## src/rtl/prg_loader.sv

```systemverilog
// prg_loader: turns PRG/CRT download bytes into buffered SDRAM writes, then
// patches the BASIC end-of-program pointers and optionally requests a core reset.
module prg_loader #(
  parameter int          FIFO_DEPTH = 4,
  parameter logic [15:0] CART_BASE  = 16'hA000
) (
  input  logic        clk_sys,
  input  logic        reset,
  input  logic        dl_active,
  input  logic [7:0]  dl_index,
  input  logic        dl_wr,
  input  logic [15:0] dl_addr,
  input  logic [7:0]  dl_data,
  input  logic        use_header,
  output logic        mem_req,
  output logic [15:0] mem_addr,
  output logic [7:0]  mem_data,
  input  logic        mem_ack,
  output logic        busy,
  output logic [15:0] end_addr,
  output logic        auto_reset,
  output logic        overflow
);
  localparam int AW = $clog2(FIFO_DEPTH);
  localparam logic [AW:0] FULL_CNT = (AW+1)'(FIFO_DEPTH);
  typedef enum logic [2:0] {S_IDLE, S_LOAD, S_DRAIN, S_INJECT, S_PULSE} state_t;
  state_t        r_state;
  logic          r_dl_d, r_hdr, r_armed, r_overflow, r_auto_reset;
  logic [15:0]   r_cur_addr, r_end_addr;
  logic [2:0]    r_inj_idx;
  logic [AW-1:0] r_wp, r_rp;
  logic [AW:0]   r_cnt;
  logic [15:0]   r_fa [FIFO_DEPTH];
  logic [7:0]    r_fd [FIFO_DEPTH];
  logic          w_rise, w_fall, w_ne, w_full, w_pop, w_load_wr, w_is_data, w_push, w_drop;
  logic [15:0]   w_push_addr, w_inj_addr;
  assign w_rise      = dl_active & ~r_dl_d;
  assign w_fall      = ~dl_active & r_dl_d;
  assign w_ne        = r_cnt != '0;
  assign w_full      = r_cnt == FULL_CNT;
  assign w_pop       = w_ne && mem_ack;
  assign w_load_wr   = r_state == S_LOAD && dl_wr && dl_index != 8'd0;
  assign w_is_data   = w_load_wr && (!r_hdr || dl_addr >= 16'd2);
  assign w_push_addr = (!r_hdr && dl_addr == 16'd0) ? CART_BASE : r_cur_addr;
  // A full FIFO still accepts a byte when the head is popped in the same cycle.
  assign w_push      = w_is_data && (!w_full || w_pop);
  assign w_drop      = w_is_data && !w_push;
  assign w_inj_addr  = r_inj_idx < 3'd6 ? {8'h00, 8'h2D + {5'd0, r_inj_idx}}
                                        : {8'h00, 8'hA8 + {5'd0, r_inj_idx}};
  assign mem_req    = w_ne || r_state == S_INJECT;
  assign mem_addr   = r_state == S_INJECT ? w_inj_addr : w_ne ? r_fa[r_rp] : 16'h0;
  assign mem_data   = r_state == S_INJECT ? (r_inj_idx[0] ? r_end_addr[15:8] : r_end_addr[7:0])
                                          : w_ne ? r_fd[r_rp] : 8'h0;
  assign busy       = r_state != S_IDLE;
  assign end_addr   = r_end_addr;
  assign auto_reset = r_auto_reset;
  assign overflow   = r_overflow;
  always_ff @(posedge clk_sys) begin
    if (w_push) begin
      r_fa[r_wp] <= w_push_addr;
      r_fd[r_wp] <= dl_data;
    end
  end
  always_ff @(posedge clk_sys or posedge reset) begin
    if (reset) begin
      r_state      <= S_IDLE;
      r_dl_d       <= 1'b0;
      r_hdr        <= 1'b0;
      r_armed      <= 1'b0;
      r_overflow   <= 1'b0;
      r_auto_reset <= 1'b0;
      r_cur_addr   <= 16'h0;
      r_end_addr   <= 16'h0;
      r_inj_idx    <= 3'd0;
      r_wp         <= '0;
      r_rp         <= '0;
      r_cnt        <= '0;
    end else begin
      r_dl_d       <= dl_active;
      r_auto_reset <= 1'b0;
      r_cnt        <= (w_push && !w_pop) ? r_cnt + 1'b1 : (!w_push && w_pop) ? r_cnt - 1'b1 : r_cnt;
      if (w_push) r_wp <= r_wp + 1'b1;
      if (w_pop) r_rp <= r_rp + 1'b1;
      if (w_push && w_push_addr == CART_BASE) r_armed <= 1'b1;
      if (w_is_data) r_cur_addr <= w_push_addr + 16'd1;
      else if (w_load_wr && dl_addr == 16'd0) r_cur_addr[7:0] <= dl_data;
      else if (w_load_wr && dl_addr == 16'd1) r_cur_addr[15:8] <= dl_data;
      if (w_drop || (dl_wr && r_state != S_IDLE && !w_load_wr)) r_overflow <= 1'b1;
      case (r_state)
        S_IDLE: if (w_rise && dl_index != 8'd0) begin
          r_state    <= S_LOAD;
          r_hdr      <= dl_index[4:0] == 5'd1 || use_header;
          r_overflow <= 1'b0;
          r_armed    <= 1'b0;
          r_cur_addr <= 16'h0;
        end
        S_LOAD: if (w_fall) begin
          r_state    <= S_DRAIN;
          r_end_addr <= r_cur_addr;
        end
        S_DRAIN: if (!w_ne) begin
          r_state   <= S_INJECT;
          r_inj_idx <= 3'd0;
        end
        S_INJECT: if (mem_ack) begin
          r_inj_idx <= r_inj_idx + 3'd1;
          if (r_inj_idx == 3'd7) begin
            r_state      <= S_PULSE;
            r_auto_reset <= r_armed;
          end
        end
        S_PULSE: begin
          r_armed <= 1'b0;
          r_state <= S_IDLE;
        end
        default: r_state <= S_IDLE;
      endcase
    end
  end
endmodule

```

## config.mk

```make
export PLATFORM = ihp-sg13g2
export DESIGN_NAME = prg_loader
export DESIGN_NICKNAME = d
export VERILOG_FILES = /design/src/rtl/prg_loader.sv
export SDC_FILE = /design/constraint.sdc
export NUM_CORES = 1
export LEC_CHECK = 0
export BUFFER_PORTS_ARGS = -buffer_cell sg13g2_buf_2
export CAP_MARGIN = 5
export CORE_MARGIN = 30
export CORE_UTILIZATION = 30
export DETAILED_ROUTE_END_ITERATION = 10
export MAX_ROUTING_LAYER = Metal4
export PLACE_DENSITY = 0.51
export SYNTH_ARGS = -nofsm -noshare
export SYNTH_HDL_FRONTEND = slang
export SYNTH_SLANG_ARGS = --single-unit
```

## constraint.sdc

```tcl
create_clock -name clk_sys -period 2 [get_ports clk_sys]
set_input_delay 0.4 -clock clk_sys [delete_from_list [all_inputs] [get_ports clk_sys]]
set_output_delay 0.4 -clock clk_sys [all_outputs]
set_load 0.05 [all_outputs]
```

==> results of run 1 <==
timing repair:
item / CTS / global route
gates resized for setup: 9 / 8
setup endpoints to repair: 19 / 22
gates cloned: 0 / 0
pin swaps: 1 / 0
endpoints found under the hold margin: 0 / 0
logic make-up after synthesis:
logic type,count (synthesis)
other cells,1
compound gates,152
xor+xnor,13
flops,146
mux,74
buf+inv,87
simple gates,252
per-layer routing:
| layer | track usage | routed length [µm] | vias to the layer above |
|---|---|---|---|
| Metal1 | - | - | 3081 |
| Metal2 | 0.1369 | 15820 | 2704 |
| Metal3 | 0.09068 | 14220 | 115 |
| Metal4 | 0 | 1058 | 0 |
| Metal5 | - | 0 | - |
through the flow:
step	setup slack [ns]	hold WS, ns
2_1_floorplan	0.3241	0.2592
3_3_place_gp	0.1421	0.2713
3_5_place_dp	0.1368	0.2767
4_1_cts	-0.004517	0.1067
5_1_grt	-0.01898	0.09532
6_report	0.1250	0.1317
sequential cells by signal, summed over array words and instances (netlist names):
register and flops:
r_armed 1, auto_reset 1, r_cur_addr 16, overflow 1, r_wp 2, r_rp 2
end_addr 16, r_fa 64, r_hdr 1, r_inj_idx 3, r_dl_d 1, r_cnt 3
r_state 3, r_fd 32
path summary, 6_finish.rpt:
| path | endpoint | start | depth (start not counted) |
|---|---|---|---|
| worst max-delay path | mem_addr[4] | r_state[1]$_DFFE_PP0P_ | 8 |
| worst min-delay path | r_dl_d$_DFF_PP0_ | dl_active | 1 |
| worst max register to register | r_fa[2][11]$_DFFE_PP_ | r_state[2]$_DFFE_PP0P_ | 8 |
| worst min register to register | r_fa[1][0]$_DFFE_PP_ | r_fa[1][0]$_DFFE_PP_ | 2 |
| max in group asynchronous | end_addr[5]$_DFFE_PP0P_ | reset | 4 |
| min in group asynchronous | r_hdr$_DFFE_PP0P_ | reset | 2 |
worst register-to-register path, stage delays in order, from the launching register on:
cell      delay (ns)
dfrbpq_1        0.23
nor2_2          0.09
nand3_1         0.16
a221oi_1        0.15
buf_1           0.19
nand4_1         0.32
buf_4           0.18
buf_2           0.13
o21ai_1         0.10
cell usage after synthesis (all sizes together) (6+ instances only):
| library cell | count | area, µm² |
|---|---|---|
| a21o | 7 | 88.91 |
| a21oi | 25 | 226.8 |
| a221oi | 6 | 87.09 |
| a22oi | 10 | 108.5 |
| and2 | 15 | 136.1 |
| buf | 67 | 633.2 |
| dfrbpq | 146 | 7152 |
| inv | 20 | 108.9 |
| mux2 | 50 | 907.2 |
| mux4 | 24 | 914.5 |
| nand2 | 113 | 823.7 |
| nand2b | 9 | 81.65 |
| nand3 | 9 | 81.65 |
| nand4 | 13 | 141.5 |
| nor2 | 23 | 174.2 |
| nor2b | 16 | 145.2 |
| nor3 | 15 | 150.6 |
| nor4 | 17 | 196.0 |
| o21ai | 104 | 943.5 |
| or2 | 8 | 72.58 |
| xnor2 | 9 | 130.6 |
area by class of cell:
type | count | area [µm²] | area share
Inverter | 20 | 108.9 | 0.006525
Sequential cell | 146 | 7158 | 0.4290
Tie cell | 96 | 696.7 | 0.04176
Timing Repair Buffer | 163 | 1475 | 0.08842
Clock buffer | 49 | 1504 | 0.09016
Clock inverter | 14 | 76.20 | 0.004568
Multi-Input combinational cell | 491 | 5665 | 0.3395
report_power, final:
part	switching, µW	internal [µW]	total, µW
combinational	1970	1570	3540
sequential	481	5240	5720
clock	1060	2390	3450
cell usage in the layout (no fill, tap or decap), types with 10 or more instances in the layout:
| cell | Yosys | final |
|---|---|---|
| nand4_1 | 13 | 13 |
| and2_1 | 15 | 15 |
| nor2b_1 | 16 | 15 |
| o21ai_1 | 104 | 104 |
| a22oi_1 | 10 | 10 |
| nor2_1 | 21 | 21 |
| buf_2 | 19 | 92 |
| nand2_1 | 112 | 111 |
| tiehi | 1 | 96 |
| inv_1 | 20 | 34 |
| buf_8 | 2 | 38 |
| buf_16 | 0 | 16 |
| dfrbpq_1 | 146 | 143 |
| mux4_1 | 24 | 24 |
| buf_1 | 35 | 60 |
| nor4_1 | 16 | 16 |
| a21oi_1 | 25 | 25 |
| nor3_1 | 13 | 13 |
| mux2_1 | 50 | 50 |
==> out/metrics.yaml, run 1 <==
path_buf_inv: 4
r2r_slack_ns: 0.31
die_area_um2: 74310
cts_tree: "built"
wl_per_cell_um: 31.77
syn_area_um2: 13560
hold_viol: 0
totalNegativeSetupSlack_ns: 0
final_util: 0.3715
maxCapViolations: 0
grt_setup_unrepaired: "true"
p_leak_uw: 1.860
cts-htree-levels: 5
final_cell_area_um2: 16680
synth_cell_types: 35
die_y_um: 272.6
hp-class: "input port to flop"
instances_no_fill: 979
synth_xor_area_frac: 0.01392
overflow: 0
synth_mux_area_frac: 0.1344
nets: 1005
worstPathMaxFanout: 7
vias: 5900
synth_comb_area_leader: "simple AND/OR/NAND/NOR gates"
slowest_stage: "dfrbpq_2"
p_total_uw: 12700
worst_pin_slew_ns: 0.3512
ir_drop_uv: 15830
drt_iter0_markers: 237
yosys.area_share.simple: 0.1617
port_buffers: 81
netlist_instances: 725
crit_required_ns: 1.60
initial_utilization: 0.3019
ys.flop_type: "dfrbpq_1"
layout_min_cycle_time_ns: 1.875
period_share: 0.9375
status: "finished, violations left"
crit_arrival_ns: 1.48
n_antenna_cell: 0
critical_path.cell_chain: "nor2b_2, nand2_2, inv_1, nor2_1, buf_2, a22oi_1, inv_1, buf_2"
postCtsSetupRepairBufs: 0
crit_type: "flop to output pin"
die_w_um: 272.6
dp_cells: 916
critPathMaxStageDelay_ns: 0.22
fillerInstances: 2843
place_congestion: 0.6339
ios: 82
start_kind: "flop"
dpl_cell_area_um2: 15040
skew_ns: 0.007590
clockRootBuffer: "buf_8"
ys_warn_count: 1
clock_sinks: 146
grt_max_degree: 17
setup_viol: 0
max_freq_mhz: 533.3
area.growth.synth_to_final_pct: 23.04
syn_avg_cell_area_um2: 18.70
clkTransAtPathRegs_ns: 0.03
numCtsBuffers: 49
ctsHoldBuffers: 0
final_max_slew_viol_count: 0
grt_pass1_vias: 6194
power_density_nw_per_um2: 761.3
ys_ff_latch: 146
drt_pass1_iterations: 4
slew_headroom: 0.8600
drtAntennaViolNets: 0
ctsLongestPathBuffers: 3
rows: 56
antenna_found_initial: 0
end_kind: "output pin"
viasPerCell: 6.027
ys_seq_area_frac: 0.5275
clk_latency_ns: 0.37
drv_fanout: 1
track_usage: 0.07708
core_area_um2: 44910
violations: "fanout limit"
drt_wl_total_um: 31100
layout-drive-gt1-share: 0.1665
hpwl_um: 23910
critPathTopFamily: "buffers and inverters"
drc: 0
synth-compound-area-share: 0.1073
nWellTaps: 0
grt_pass1_wl_um: 45890
Power figures use the tool's default switching activity.
==> inputs of run 2 (changes only) <==
--- a/config.mk
+++ b/config.mk
@@ -5,7 +5,7 @@
 export SDC_FILE = /design/constraint.sdc
 export NUM_CORES = 1
 export LEC_CHECK = 0
-export BUFFER_PORTS_ARGS = -buffer_cell sg13g2_buf_2
+export BUFFER_PORTS_ARGS = -buffer_cell sg13g2_buf_4
 export CAP_MARGIN = 5
 export CORE_MARGIN = 30
 export CORE_UTILIZATION = 30
==> out/metrics.yaml, run 2 (same netlist as run 1, synthesis figures left out) <==
intPower_uw: 9339
max_freq_mhz: 542.0
grt_setup_unrepaired: "false"
viasPerCell: 5.965
clkTransAtPathRegs_ns: 0.03
combinationalPowerShare: 0.287
totalNegativeSetupSlack_ns: 0
initial_utilization: 0.3019
nWellTaps: 0
die_area_um2: 74310
critPathTopFamily: "buffers and inverters"
ctsLongestPathBuffers: 3
pwr-share-seq: 0.445
drt_iter0_markers: 294
p_clk_frac: 0.268
holdPathEnd: "r_dl_d$_DFF_PP0_"
track_usage: 0.07713
holdPathStages: 1
numCtsBuffers: 49
grt_pass1_wl_um: 46310
nets: 1016
power_density_nw_per_um2: 747.9
slew_headroom: 0.8236
dp_cells: 925
drc: 0
n_antenna_cell: 0
r2r_slack_ns: 0.28
core_area_um2: 44910
dpl_worst_slack_ns: 0.1175
power.switching_uw: 3500
final_cell_mix: "dfrbpq_1 (142), nand2_1 (110), o21ai_1 (104), tiehi (96), buf_4 (87)"
worstPathMaxFanout: 7
place_congestion: 0.6269
critical_path.cell_chain: "nor2b_2, nand2_2, inv_2, nor2_2, buf_4, buf_1, and2_1, buf_4"
final_max_slew_viol_count: 0
start_kind: "flop"
die_w_um: 272.6
die_y_um: 272.6
largest_reg_flops: 64
area.growth.synth_to_final_pct: 26.63
overflow: 0
drt_wl_total_um: 30760
setup_viol: 0
clockRootBuffer: "buf_8"
critPathMostFrequentCell: "buf_4"
grt_pass1_vias: 6345
p_leak_uw: 1.842
instances_no_fill: 990
clock_sinks: 146
drtAntennaViolNets: 0
violations: "fanout limit"
largest_register: "r_fa"
period_share: 0.9225
setup_ws_ns: 0.1551
antenna_found_initial: 0
layout-drive-gt1-share: 0.1677
final_common_cell: "dfrbpq_1"
hp-start: "dl_active"
critPathMaxStageDelay_ns: 0.26
end_kind: "output pin"
slowest_stage: "dfrbpq_1"
maxCapViolations: 0
crit_path_start: "r_state[2]$_DFFE_PP0P_"
hp-class: "input port to flop"
crit_required_ns: 1.60
cts-htree-levels: 5
layout_min_cycle_time_ns: 1.845
ios: 82
vias: 5905
grt_max_degree: 17
clk_latency_ns: 0.38
final_util: 0.3823
reg2reg_from: "r_state[1]$_DFFE_PP0P_"
path_buf_inv: 4
port_buffers: 81
rows: 56
p_sw_frac: 0.2726
wl_per_cell_um: 31.07
drt_pass1_iterations: 4
hold_viol: 0
rr_endpoint: "r_fa[3][11]$_DFFE_PP_"
cts_tree: "built"
ir_drop_uv: 10480
largestRegisters: "r_fa: 64 flops, r_fd: 32 flops"
ctsHoldBuffers: 0
crit_type: "flop to output pin"
r2r_cells: 9
status: "finished, violations left"
hpwl_um: 24170
worst_pin_slew_ns: 0.4422
drv_fanout: 1
skew_ns: 0.01659
crit_arrival_ns: 1.44
-- run 2: stage by stage --
step	total power, µW	area, µm²	hold slack, ns
after CTS	12920	17120	0.1082
after floorplan	8184	14250	0.2592
after global placement	9415	15520	0.2708
after detailed placement	9425	15520	0.2756
final	12840	17170	0.1326
after global routing	13450	17170	0.1149
-- run 2: repair_timing --
| action | in CTS | in global routing |
|---|---|---|
| gates resized for setup | 6 | 12 |
| pin swaps | 2 | 3 |
| endpoints found under the hold margin | 0 | 0 |
| endpoints found under the setup margin | 24 | 23 |
| setup buffers | 1 | 1 |
-- run 2: worst max-delay path by stage --
stage                                 end  slack (ns)  depth (start not counted)
global route                  mem_addr[4]       0.005                          6
detailed placement  r_fa[3][10]$_DFFE_PP_        0.12                         10
finish                       mem_addr[11]        0.16                          8
CTS                           mem_addr[4]       0.007                          5
floorplan                     mem_data[2]        0.32                          5
global placement    r_fa[3][10]$_DFFE_PP_        0.12                         10
-- run 2: worst reg2reg max path: stages (launching register included) --
cell,delay (ns)
dfrbpq_2,0.18
buf_1,0.13
nor2_2,0.08
nand3_1,0.16
a221oi_1,0.20
buf_1,0.20
nand4_1,0.19
buf_2,0.16
buf_1,0.17
o21ai_1,0.12
-- run 2: power groups by stage --
stage / Sequential, µW / Combinational [µW] / Clock, µW
2_1_floorplan: 5610 / 2580 / 0
3_3_place_gp: 5760 / 3650 / 0
3_5_place_dp: 5760 / 3660 / 0
4_1_cts: 5730 / 3700 / 3480
5_1_grt: 5810 / 4010 / 3630
6_report: 5720 / 3680 / 3440
-- run 2: area by class of cell --
type                    instances  area [µm²]
tie cells                      96       696.7
flip-flops and latches        146        7160
multi-input cells             491        5672
clock buffers                  49        1504
inverters                      20       110.7
clock inverters                14       76.20
fillers                      2797       27740
repair buffers                174        1950
-- run 2: layer usage --
metal / share of wire / wire [µm] / global-route usage / up-vias
Metal1: - / - / - / 3114
Metal3: 0.43 / 13370 / 0.08749 / 90
Metal5: 0 / 0 / - / -
Metal4: 0.026 / 806 / 0.0007015 / 0
Metal2: 0.54 / 16580 / 0.1404 / 2701
==> inputs of run 3 (changes only) <==
==> constraint.sdc (replaced) <==
create_clock -name clk_sys -period 1.8 [get_ports clk_sys]
set_input_delay 0.36 -clock clk_sys [delete_from_list [all_inputs] [get_ports clk_sys]]
set_output_delay 0.36 -clock clk_sys [all_outputs]
set_load 0.05 [all_outputs]
==> out/metrics.yaml, run 3 (same netlist as run 1, synthesis figures left out) <==
status: "finished, violations left"
violations: "fanout limit"
drt_wl_total_um: 30980
crit_path_start: "r_state[1]$_DFFE_PP0P_"
final_cell_mix: "dfrbpq_1 (141), nand2_1 (107), o21ai_1 (104), tiehi (96), buf_4 (92)"
die_y_um: 272.6
final_cell_area_um2: 17500
crit_arrival_ns: 1.35
ctsLongestPathBuffers: 3
wl_per_cell_um: 30.85
setup_ws_ns: 0.09316
numCtsBuffers: 49
drc: 0
slew_headroom: 0.8619
r2r_cells: 9
reg2reg_from: "r_state[2]$_DFFE_PP0P_"
track_usage: 0.07733
critPathTopFamily: "buffers and inverters"
setup_viol: 0
end_kind: "output pin"
skew_ns: 0.004399
final_common_cell: "dfrbpq_1"
ios: 82
maxCapViolations: 0
rows: 56
final_max_slew_viol_count: 0
core_area_um2: 44910
grt_pass1_wl_um: 46450
layout_min_cycle_time_ns: 1.707
port_buffers: 81
power_density_nw_per_um2: 831.4
cp-endpoint: "mem_data[3]"
clock_sinks: 146
largest_reg_flops: 64
critPathMostFrequentCell: "buf_4"
path_buf_inv: 3
place_congestion: 0.6206
viasPerCell: 5.893
nets: 1030
start_kind: "flop"
hp-class: "input port to flop"
drv_fanout: 1
worstPathMaxFanout: 7
largest_register: "r_fa"
totalNegativeSetupSlack_ns: 0
hpwl_um: 24280
fillerInstances: 2799
cp.depth: 6
antenna_found_initial: 0
finalHoldWorstSlack_ns: 0.08119
grt_setup_unrepaired: "true"
worst_pin_slew_ns: 0.3463
dpl_cell_area_um2: 15690
largestRegisters: "r_fa: 64 flops, r_fd: 32 flops"
final_util: 0.3896
n_antenna_cell: 0
grt_max_degree: 17
clk_latency_ns: 0.37
vias: 5917
drt_iter0_markers: 321
nWellTaps: 0
slowest_stage: "dfrbpq_2"
grt_pass1_vias: 6303
critPathMaxStageDelay_ns: 0.19
period_share: 0.9482
rr_endpoint: "r_fa[0][14]$_DFFE_PP_"
p_leak_uw: 1.826
hold_viol: 0
crit_required_ns: 1.44
die_area_um2: 74310
crit_type: "flop to output pin"
ir_drop_uv: 9151
r2r_slack_ns: 0.14
cts-htree-levels: 5
die_w_um: 272.6
clkTransAtPathRegs_ns: 0.03
dpl_worst_slack_ns: 0.07932
drt_pass1_iterations: 4
clockRootBuffer: "buf_8"
cts_tree: "built"
area.growth.synth_to_final_pct: 29.05
max_freq_mhz: 585.9
critical_path.cell_chain: "nor2b_2, nand2_2, buf_8, buf_4, o21ai_1, buf_4"
drtAntennaViolNets: 0
layout-drive-gt1-share: 0.1952
overflow: 0
initial_utilization: 0.3019
==> run 3: changes by cell type in the layout (fill, tap and decap cells not counted), sizes merged <==
cell / previous run / this run
buf: 223 / 237
==> run 3: how the worst min path moves through the flow <==
stage,end,cells after the start,slack [ns],from
2_1_floorplan,auto_reset$_DFF_PP0_,2,0.26,r_armed$_DFF_PP0_
4_1_cts,r_dl_d$_DFF_PP0_,1,0.06,dl_active
3_3_place_gp,r_fa[2][14]$_DFFE_PP_,2,0.27,r_fa[2][14]$_DFFE_PP_
3_5_place_dp,r_fa[2][14]$_DFFE_PP_,2,0.28,r_fa[2][14]$_DFFE_PP_
5_1_grt,r_dl_d$_DFF_PP0_,1,0.04,dl_active
6_report,r_dl_d$_DFF_PP0_,1,0.08,dl_active
==> run 3: routing by layer <==
layer | wire length [µm] | GRT usage | share of wire | vias up
Metal5 | 0 | - | 0 | -
Metal4 | 632 | 0 | 0.020 | 0
Metal3 | 13570 | 0.08842 | 0.44 | 84
Metal2 | 16780 | 0.1406 | 0.54 | 2698
Metal1 | - | - | - | 3135
==> run 3: power breakdown <==
| part | internal [µW] | switching (µW) |
|---|---|---|
| Combinational | 2110 | 2300 |
| Clock | 2660 | 1190 |
| Sequential | 5820 | 477 |
==> run 3: cell type report <==
type	count	area, µm²	share of cell area
clock buffer	49	1504	0.08596
clock inverter	14	76.20	0.004355
inverter	20	114.3	0.006533
multi-input combinational	491	5690	0.3252
sequential	146	7161	0.4093
tie	96	696.7	0.03982
timing repair buffer	188	2255	0.1289
==> run 3: through the flow <==
stage	total power, µW	instances
after global placement	10530	932
after detailed placement	10550	932
final	14550	1004
after global routing	15200	1004
after floorplan	9093	820
after CTS	14470	997
==> run 3: timing repair <==
action / in CTS / in global routing
setup buffers: 2 / 7
hold buffers: 0 / 0
pin swaps: 1 / 4
endpoints found under the hold margin: 0 / 0
gates resized for setup: 16 / 23
setup endpoints to repair: 23 / 23
gates cloned: 0 / 0
